===== config.mk =====
export PLATFORM = asap7
export DESIGN_NAME = alu_arbiter
export DESIGN_NICKNAME = d
export VERILOG_FILES = /design/src/rtl/alu_arbiter.sv
export SDC_FILE = /design/constraint.sdc
export NUM_CORES = 1
export LEC_CHECK = 0
export BUFFER_PORTS_ARGS = -buffer_cell BUFx2_ASAP7_75t_R
export CAP_MARGIN = 20
export CORE_UTILIZATION = 56
export CORNER = BC
export DETAILED_ROUTE_END_ITERATION = 8
export GPL_ROUTABILITY_DRIVEN = 1
export PLACE_DENSITY = 0.85
export SYNTH_ARGS = -nofsm -noshare
export SYNTH_HDL_FRONTEND = slang
export SYNTH_SLANG_ARGS = --single-unit

===== constraint.sdc =====
# times in ps, capacitances in fF
create_clock -name clk -period 410 [get_ports clk]
set_clock_uncertainty 20 [all_clocks]
set_input_delay 61.5 -clock clk [delete_from_list [all_inputs] [get_ports clk]]
set_output_delay 61.5 -clock clk [all_outputs]
set_load 1 [all_outputs]

===== src/rtl/alu_arbiter.sv =====
// rtl/alu_arbiter.sv - two-requester round-robin sequencer for a shared combinational ALU
// Operands are registered toward the ALU; each result lands in a per-requester held response slot.
module alu_arbiter #(
  parameter int DATA_WIDTH = 32,
  parameter int OP_WIDTH   = 4
) (
  input  logic                  clk,
  input  logic                  reset,
  input  logic                  req0_valid_i,
  output logic                  req0_ready_o,
  input  logic [OP_WIDTH-1:0]   req0_op_i,
  input  logic [DATA_WIDTH-1:0] req0_a_i,
  input  logic [DATA_WIDTH-1:0] req0_b_i,
  input  logic                  req1_valid_i,
  output logic                  req1_ready_o,
  input  logic [OP_WIDTH-1:0]   req1_op_i,
  input  logic [DATA_WIDTH-1:0] req1_a_i,
  input  logic [DATA_WIDTH-1:0] req1_b_i,
  output logic                  rsp0_valid_o,
  input  logic                  rsp0_ready_i,
  output logic [DATA_WIDTH-1:0] rsp0_result_o,
  output logic                  rsp0_zero_o,
  output logic                  rsp1_valid_o,
  input  logic                  rsp1_ready_i,
  output logic [DATA_WIDTH-1:0] rsp1_result_o,
  output logic                  rsp1_zero_o,
  output logic [OP_WIDTH-1:0]   alu_op_o,
  output logic [DATA_WIDTH-1:0] alu_a_o,
  output logic [DATA_WIDTH-1:0] alu_b_o,
  input  logic [DATA_WIDTH-1:0] alu_result_i,
  input  logic                  alu_zero_i,
  output logic                  busy_o
);

  typedef enum logic {IDLE, EXEC} state_t;

  state_t state;
  logic   last_grant;
  logic   owner;
  logic   elig0;
  logic   elig1;
  logic   grant;
  logic   accept0;
  logic   accept1;

  // A full response slot blocks its requester until consumed, even if ready arrives this cycle.
  always_comb begin
    elig0 = req0_valid_i && !rsp0_valid_o;
    elig1 = req1_valid_i && !rsp1_valid_o;
    grant = (elig0 && elig1) ? !last_grant : elig1;
  end

  assign req0_ready_o = (state == IDLE) && elig0 && !grant;
  assign req1_ready_o = (state == IDLE) && elig1 && grant;
  assign accept0      = req0_valid_i && req0_ready_o;
  assign accept1      = req1_valid_i && req1_ready_o;

  always_ff @(posedge clk or negedge reset) begin
    if (!reset) begin
      state         <= IDLE;
      last_grant    <= 1'b1;
      owner         <= 1'b0;
      busy_o        <= 1'b0;
      alu_op_o      <= '0;
      alu_a_o       <= '0;
      alu_b_o       <= '0;
      rsp0_valid_o  <= 1'b0;
      rsp0_result_o <= '0;
      rsp0_zero_o   <= 1'b0;
      rsp1_valid_o  <= 1'b0;
      rsp1_result_o <= '0;
      rsp1_zero_o   <= 1'b0;
    end else begin
      if (rsp0_ready_i) rsp0_valid_o <= 1'b0;
      if (rsp1_ready_i) rsp1_valid_o <= 1'b0;

      case (state)
        IDLE: begin
          if (accept0) begin
            alu_op_o   <= req0_op_i;
            alu_a_o    <= req0_a_i;
            alu_b_o    <= req0_b_i;
            owner      <= 1'b0;
            last_grant <= 1'b0;
            busy_o     <= 1'b1;
            state      <= EXEC;
          end else if (accept1) begin
            alu_op_o   <= req1_op_i;
            alu_a_o    <= req1_a_i;
            alu_b_o    <= req1_b_i;
            owner      <= 1'b1;
            last_grant <= 1'b1;
            busy_o     <= 1'b1;
            state      <= EXEC;
          end
        end
        EXEC: begin
          // The owner's slot is known empty here, so the capture never overwrites a pending result.
          if (!owner) begin
            rsp0_valid_o  <= 1'b1;
            rsp0_result_o <= alu_result_i;
            rsp0_zero_o   <= alu_zero_i;
          end else begin
            rsp1_valid_o  <= 1'b1;
            rsp1_result_o <= alu_result_i;
            rsp1_zero_o   <= alu_zero_i;
          end
          busy_o <= 1'b0;
          state  <= IDLE;
        end
        default: state <= IDLE;
      endcase
    end
  end

endmodule


==> qor.yml, run 1 <==
critPathRequiredTime_ps: 329
portBuffers: 313
vias_per_cell: 6.804
fin_nets: 1397
crit_fanout: 36
die_x_um: 16.14
hp-class: "primary input to flip-flop"
grt_pass1_vias: 8537
avgSynthCellArea_um2: 0.1451
cts.clk_slew.worst_paths_ps: 12
peakVddDrop_mv: 6.320
synth_cell_types: 20
drt_first_iter_violations: 184
overflow: 0
rows: 52
setup_viol: 0
vias: 9111
route.m4.wl_um: 462
worstMarginPinSlew_ps: 215.6
clock.fmax_ghz: 3.232
powerDensity_nw_per_um2: 21690
synth_area_leaders: "DFFASRHQNx1 (47%), OA31x2 (13%), AO21x1 (10%), AND3x1 (8.0%), OA21x2 (6.5%)"
cts_buffers: 17
final_util: 0.7508
diodes: 0
seq_area_frac_synth: 0.4738
cts_tree: "done"
yosys.area.top_type: "DFFASRHQNx1"
start_util: 0.5661
drive_gt1_frac: 0.4607
critPathArrivalTime_ps: 228
multiInputGateArea_um2: 47.41
finalCritPeriodShare: 0.7548
cap_violations: 0
endpoint_kind: "output pin"
wire_per_inst_um: 2.120
final-seq-area_um2: 53.07
clock-root-buffer: "BUFx4"
leakagePower_nw: 67.54
startpoint_type: "flip-flop"
wl_um: 2839
grt_max_degree: 73
ys_ff_latch: 140
clock_latency_ps: 61
hold_viol: 0
drcViolationCount: 0
dp_hpwl_um: 2037
cts.repair.resized: 0
drtPass1Iterations: 6
relSlewSlack: 0.3263
final_area_um2: 148.6
rsz0062_at_grt: "no"
cts_sinks: 140
path_class: "flip-flop to output pin"
core-area_um2: 197.9
nFillCells: 995
status: "completed"
min_period_ps: 309.4
synth_top_area_frac: 0.4738
yosysWarnings: 1
fin_tns_setup_ps: 0
grt_pass1_wl_um: 4315
routabilityCongestion: 0.5745
synthCells: 772
postPlaceCellArea_um2: 140.1
wl_m2_um: 854
slew_violations: 0
drtAntennaViolNets: 0
wl_m3_um: 1324
dieArea_um2: 260.6
io-pin-count: 314
fp.dieH_um: 16.14
clockBufferDepth: 2
htreeDepth: 4
area_growth_pct: 32.63
syn-cell-area_um2: 112.0
grt_usage: 0.1288
## Yosys cell counts
cell	instances
AO21x1	133
AND2x2	33
NAND2x2	1
OA21x2	71
BUFx3	4
OR2x2	1
INVx1	140
NAND2x1	2
BUFx12f	1
OR3x1	1
AO22x2	1
DFFASRHQNx1	140
OA31x2	68
TIEHIx1	1
AND3x1	103
BUFx2	61
OAI21x1	5
BUFx6f	3
NOR2x1	1
NAND3x1	2
## worst paths after layout
check / to / start / slack, ps / depth (start not counted)
min in group asynchronous: alu_a_o[14]$_DFFE_PN0P_ / reset / 4 / 3
setup / recovery: req1_ready_o / state$_DFF_PN0_ / 101 / 5
hold / removal: rsp0_result_o[16]$_DFFE_PN0P_ / alu_result_i[16] / 2 / 3
max in group asynchronous: alu_a_o[11]$_DFFE_PN0P_ / reset / 303 / 4
hold reg to reg: last_grant$_DFFE_PN1P_ / last_grant$_DFFE_PN1P_ / 26 / 1
setup reg to reg: rsp1_result_o[21]$_DFFE_PN0P_ / state$_DFF_PN0_ / 132 / 4
## cells by family after synthesis
kind of cell / Yosys count / share of synthesized area
and+or+nand+nor: 144 / 0.1143
other: 1 / 0.0003905
buffers and inverters: 209 / 0.1037
DFF: 140 / 0.4738
AOI/OAI and AO/OA: 278 / 0.3078
## registers in the layout (all words and copies together), names as in the netlist
signal,cells
alu_a_o,32
alu_b_o,32
rsp0_result_o,32
rsp1_result_o,32
alu_op_o,4
busy_o,1
last_grant,1
owner,1
rsp0_valid_o,1
rsp0_zero_o,1
rsp1_valid_o,1
rsp1_zero_o,1
state,1
## repair_timing
action	CTS	global route
endpoints found under the hold margin	3	45
setup buffers	0	0
hold buffers	5	26
## critical path, stage by stage, from the launching register on
cell and delay (ps):
DFFASRHQNx1 56, BUFx3 39, AND3x1 29, OAI21x1 16
INVx1 9, BUFx2 15
## per-layer routing
metal | up-vias | global-route usage | share of wire
M1 | 3329 | - | -
M2 | 4754 | 0.2686 | 0.30
M3 | 836 | 0.2453 | 0.47
M4 | 190 | 0.06436 | 0.16
M5 | 2 | 0.06076 | 0.069
M6 | 0 | 0 | 0
M7 | - | 0 | 0
## layout by cell type, fill, tap and decap left out, types with 2 or more instances in the layout
cell type	instances
BUFx2	344
INVx1	140
DFFASRHQNx1	140
TIEHIx1	140
AO21x1	133
AND3x1	103
OA21x2	71
OA31x2	68
AND2x2	33
BUFx10	16
BUFx3	15
OAI21x1	5
BUFx12	5
INVx4	4
NAND2x1	2
INVx5	2
CKINVDCx5p33	2
BUFx6f	2
## where the power goes
group          internal (mW)  switching, mW
Sequential             0.905         0.0894
Combinational          0.849          0.828
Clock                  0.330          0.222
Total                   2.08           1.14
## area by class of cell
| type | instances | share of cell area |
|---|---|---|
| tie | 140 | 0.04122 |
| tap | 104 | 0.02041 |
| sequential | 140 | 0.3572 |
| clock buffer | 23 | 0.03101 |
| timing repair buffer | 361 | 0.1813 |
| multi-input combinational | 422 | 0.3191 |
| inverter | 140 | 0.04122 |
| clock inverter | 9 | 0.008538 |
## per-stage QoR
| stage | power (mW) | cells | hold WS [ps] | worst slack [ps] |
|---|---|---|---|---|
| 3_5_place_dp | 2.668 | 1275 | 25.75 | 140.3 |
| 5_1_grt | 3.320 | 1339 | 0.002144 | 90.55 |
| 2_1_floorplan | 2.258 | 911 | 15.71 | 176.9 |
| 3_3_place_gp | 2.647 | 1275 | 25.31 | 143.4 |
| 4_1_cts | 3.218 | 1312 | 0.9207 | 94.58 |
| 6_report | 3.223 | 1339 | 2.378 | 100.6 |
No activity file was read; power rests on OpenSTA's default activity.
==> run 2: changes to the inputs <==
Settings changed: CORE_UTILIZATION 56 to 52, PLACE_DENSITY 0.85 to 0.8.
Clock period 410 ps to 320 ps, I/O delays scaled along.
==> qor.yml, run 2 (synthesis results as in run 1) <==
status: "completed"
rsz0062_at_grt: "no"
p_sw_frac: 0.3485
drtPass1Iterations: 4
cts.clk_slew.worst_paths_ps: 14
critPathArrivalTime_ps: 231
rows: 54
grt_pass1_vias: 9496
timing.final.ws_setup_ps: 20.63
wl_um: 3076
path_class: "flip-flop to output pin"
fp.dieH_um: 16.68
crit_fanout: 16
peakVddDrop_mv: 8.265
final_common_cell: "BUFx2"
relSlewSlack: 0.5566
area_growth_pct: 43.55
cap_violations: 0
leakagePower_nw: 75.65
layout_common_cells: "BUFx2 (510), INVx1 (140), DFFASRHQNx1 (140), TIEHIx1 (140), AO21x1 (133)"
fin_tns_setup_ps: 0
hp-class: "primary input to flip-flop"
grt_pass1_wl_um: 4750
vias: 10000
setup_viol: 0
clock-root-buffer: "BUFx4"
diodes: 0
dp_hpwl_um: 2057
grt_max_degree: 70
start_util: 0.5250
drive_gt1_frac: 0.5267
fin_nets: 1567
reg2reg_depth: 5
grt_usage: 0.1319
htreeDepth: 4
hold_viol: 0
wire_per_inst_um: 2.033
clockBufferDepth: 2
vias_per_cell: 6.611
dieArea_um2: 278.1
die_x_um: 16.68
cts_tree: "done"
powerDensity_nw_per_um2: 27340
worstMarginPinSlew_ps: 141.9
clock_latency_ps: 61
hold_path_depth: 4
min_period_ps: 299.4
p_clk_frac: 0.153
io-pin-count: 314
cts_sinks: 140
p_seq_frac: 0.290
clock.fmax_ghz: 3.340
drt_first_iter_violations: 209
ff2ff_setup_slack_ps: 58
core-area_um2: 213.4
startpoint_type: "flip-flop"
slew_violations: 0
preCtsSetupSlack_ps: 77.25
power.switching_mw: 1.532
cts_buffers: 17
pwr-share-comb: 0.557
endpoint_kind: "output pin"
finalCritPeriodShare: 0.9355
drtAntennaViolNets: 0
p_int_mw: 2.864
routabilityCongestion: 0.5663
portBuffers: 313
overflow: 0
drcViolationCount: 0
critPathRequiredTime_ps: 252
[run 2: cell count changes in the layout (fill, tap and decap cells not counted)]
| cell | delta |
|---|---|
| NAND3x2 | +1 |
| BUFx3 | -2 |
| CKINVDCx5p33 | -2 |
| INVx3 | +4 |
| BUFx6f | +8 |
| BUFx8 | +3 |
| NAND3x1 | -1 |
| INVx4 | -3 |
| BUFx12 | -3 |
| BUFx16f | -1 |
| BUFx2 | +166 |
[run 2: repair_timing]
action	4_1_cts	5_1_grt
gates resized for setup	0	0
endpoints found under the hold margin	179	12
hold buffers	184	12
setup buffers	0	0
[run 2: cell type report]
| class | instances | area (um2) |
|---|---|---|
| Timing Repair Buffer | 531 | 39.63 |
| Fill cell | 991 | 52.56 |
| Clock inverter | 8 | 0.6561 |
| Inverter | 140 | 6.124 |
| Tap cell | 108 | 3.149 |
| Clock buffer | 24 | 4.505 |
| Multi-Input combinational cell | 422 | 47.55 |
| Sequential cell | 140 | 53.07 |
| Tie cell | 140 | 6.124 |
[run 2: worst paths after layout]
path | startpoint | to
max | rsp0_valid_o$_DFF_PN0_ | req0_ready_o
min | req1_a_i[27] | alu_a_o[27]$_DFFE_PN0P_
max reg2reg | rsp0_valid_o$_DFF_PN0_ | alu_b_o[16]$_DFFE_PN0P_
min reg2reg | rsp0_result_o[28]$_DFFE_PN0P_ | rsp0_result_o[28]$_DFFE_PN0P_
max in group asynchronous | reset | rsp1_valid_o$_DFF_PN0_
min in group asynchronous | reset | last_grant$_DFFE_PN1P_
[run 2: routing by layer]
layer / track usage / up-vias / wire length [um]
M7: 0 / - / 0
M6: 0 / 0 / 0
M5: 0.05562 / 0 / 204
M4: 0.05690 / 203 / 461
M3: 0.2660 / 912 / 1504
M2: 0.2717 / 5220 / 905
M1: - / 3668 / -
[run 2: stage by stage]
stage / util / power, mW / hold WS [ps] / area, um2 / std cells
floorplan: - / 2.894 / 2.208 / 118.1 / 911
global placement: 0.6625 / 3.412 / 27.54 / 141.4 / 1285
detailed placement: 0.6625 / 3.436 / 27.61 / 141.4 / 1285
CTS: 0.7496 / 4.371 / 0.001353 / 159.9 / 1501
global route: 0.7537 / 4.526 / -0.2715 / 160.8 / 1513
finish: 0.7537 / 4.396 / 1.459 / 160.8 / 1513
[run 2: power groups by stage]
stage | logic, mW | registers, mW | clock network [mW]
after global routing | 2.54 | 1.29 | 0.694
after detailed placement | 2.14 | 1.29 | 0
after global placement | 2.13 | 1.29 | 0
after CTS | 2.42 | 1.28 | 0.673
after floorplan | 1.62 | 1.27 | 0
final | 2.45 | 1.28 | 0.672
[run 2: critical path, cell delays in order, from the launching register on]
cell and delay (ps):
DFFASRHQNx1 64, AND3x1 64, AND2x2 23, BUFx2 14
==> run 3: changes to the inputs <==
Settings changed: ABC_AREA set to 1, CORE_UTILIZATION 52 to 53.
==> qor.yml, run 3 <==
status: "completed"
ff2ff_setup_slack_ps: 14
seq_area_frac_synth: 0.4353
drtAntennaViolNets: 0
crit_fanout: 22
final-seq-area_um2: 53.07
hold_viol: 0
cts.clk_slew.worst_paths_ps: 16
wl_um: 3043
yosysMostFrequentCell: "INVx1"
portBuffers: 313
reg2reg_depth: 7
min_period_ps: 309.1
diodes: 0
clock-root-buffer: "BUFx4"
grt_pass1_wl_um: 4921
rows: 55
synthCells: 968
synth_cell_types: 17
io-pin-count: 314
ys.flop_type: "DFFASRHQNx1"
grt_usage: 0.1275
fin_tns_setup_ps: 0
yosys.area.top_type: "DFFASRHQNx1"
postCtsSetupBuffers: 0
wire_per_inst_um: 1.756
synth_area_leaders: "DFFASRHQNx1 (44%), OAI21x1 (13%), INVx1 (10%), NAND2x1 (9.9%), NAND3x1 (8.9%)"
vias_per_cell: 5.888
nFillCells: 1034
final_common_cell: "BUFx2"
ys_async_sr_fraction: 1.000
drcViolationCount: 0
dieArea_um2: 294.7
hp-class: "primary input to flip-flop"
ys_ff_latch: 140
reg2reg_to: "alu_a_o[31]$_DFFE_PN0P_"
cts_sinks: 140
yosysWarnings: 1
critPathRequiredTime_ps: 252
grt_pass1_vias: 10120
endpoint_kind: "output pin"
fin_total_pwr_mw: 4.356
cts.repair.resized: 0
core-area_um2: 224.5
path_class: "flip-flop to output pin"
start_util: 0.5431
cap_violations: 0
worstMarginPinSlew_ps: 239.2
clock.fmax_ghz: 3.235
startpoint_type: "flip-flop"
relSlewSlack: 0.2525
postPlaceCellArea_um2: 151.9
synthTopCellsByCount: "INVx1 (278), DFFASRHQNx1 (140), NAND2x1 (138)"
clock_latency_ps: 61
cts_buffers: 17
layout_common_cells: "BUFx2 (524), INVx1 (278), DFFASRHQNx1 (140), TIEHIx1 (140), NAND2x1 (138)"
hold_path_depth: 6
rsz0062_at_grt: "no"
slew_violations: 0
htreeDepth: 4
vias: 10200
final_area_um2: 174.4
dp_hpwl_um: 2087
die_x_um: 17.17
worstReg2RegStart: "state$_DFF_PN0_"
syn-cell-area_um2: 121.9
postCtsHoldBufs: 211
cts_tree: "done"
drive_gt1_frac: 0.3586
powerDensity_nw_per_um2: 24970
synth_top_area_frac: 0.4353
grt_max_degree: 112
avgSynthCellArea_um2: 0.1260
drtPass1Iterations: 3
fp.dieH_um: 17.17
hold_end: "alu_op_o[0]$_DFFE_PN0P_"
finalCritPeriodShare: 0.9660
setup_viol: 0
leakagePower_nw: 81.03
area_growth_pct: 43.05
peakVddDrop_mv: 10.46
drt_first_iter_violations: 195
clockBufferDepth: 2
critPathArrivalTime_ps: 241
routabilityCongestion: 0.5553
overflow: 0
fin_nets: 1785
hold_path_startpoint: "req0_op_i[0]"
multiInputGateArea_um2: 51.98
run 3: cell count changes after synthesis, sizes merged, moves of 31 or more:
cell and delta:
NAND2 +135, INV +140, OA21 -70, AND2 -31, AND3 -103, NOR2 +70, NAND3 +66, AO21 -63
OA31 -68, OAI21 +132
run 3: metal layers:
layer	wire length, um	track usage
M2	945	0.2606
M3	1509	0.2619
M4	421	0.05719
M5	166	0.04599
M6	0	0
M7	0	0
run 3: where the power goes:
part / internal (mW) / leakage [nW] / total [mW] / switching [mW]
registers: 1.14 / 16.1 / 1.31 / 0.176
logic: 1.02 / 60.2 / 2.35 / 1.33
clock network: 0.357 / 4.78 / 0.689 / 0.332
run 3: critical path, cell delays in order (launching register included):
cell and delay, ps:
DFFASRHQNx1 62, INVx1 24, NOR2x2 18, INVx3 34
NOR2x1 18, BUFx2 18
run 3: cells by family (layout without fill, tap and decap cells):
group | count (synthesis) | in the layout | share of synthesized area
AND/OR/NAND/NOR | 279 | 279 | 0.2413
other | 1 | 140 | 0.0003587
buffers and inverters | 338 | 854 | 0.1391
AO/OA/AOI/OAI | 210 | 210 | 0.1840
flip-flops | 140 | 140 | 0.4353
run 3: metrics by stage:
| step | setup slack (ps) | utilization | cells | hold WS (ps) |
|---|---|---|---|---|
| 5_1_grt | 1.964 | 0.7768 | 1733 | 0.005967 |
| 2_1_floorplan | 101.1 | - | 1107 | 2.208 |
| 3_3_place_gp | 63.07 | 0.6764 | 1489 | 29.17 |
| 3_5_place_dp | 57.71 | 0.6764 | 1489 | 29.39 |
| 4_1_cts | 10.03 | 0.7765 | 1732 | 0.3347 |
| 6_report | 10.89 | 0.7768 | 1733 | 1.036 |
run 3: area by class of cell:
| cell class | count | share of cell area |
|---|---|---|
| Inverter | 280 | 0.07047 |
| Clock inverter | 14 | 0.02006 |
| Tie cell | 140 | 0.03511 |
| Clock buffer | 18 | 0.02065 |
| Multi-Input combinational cell | 489 | 0.2980 |
| Tap cell | 110 | 0.01839 |
| Timing Repair Buffer | 542 | 0.2331 |
| Sequential cell | 140 | 0.3043 |
run 3: worst max-delay path by stage:
| stage | start | end | slack [ps] | cells past startpoint |
|---|---|---|---|---|
| 3_3_place_gp | state$_DFF_PN0_ | alu_b_o[8]$_DFFE_PN0P_ | 63 | 6 |
| 3_5_place_dp | state$_DFF_PN0_ | alu_a_o[8]$_DFFE_PN0P_ | 58 | 6 |
| 6_report | state$_DFF_PN0_ | req0_ready_o | 11 | 5 |
| 2_1_floorplan | state$_DFF_PN0_ | req0_ready_o | 101 | 5 |
| 4_1_cts | state$_DFF_PN0_ | req0_ready_o | 10 | 5 |
| 5_1_grt | state$_DFF_PN0_ | req0_ready_o | 2 | 5 |
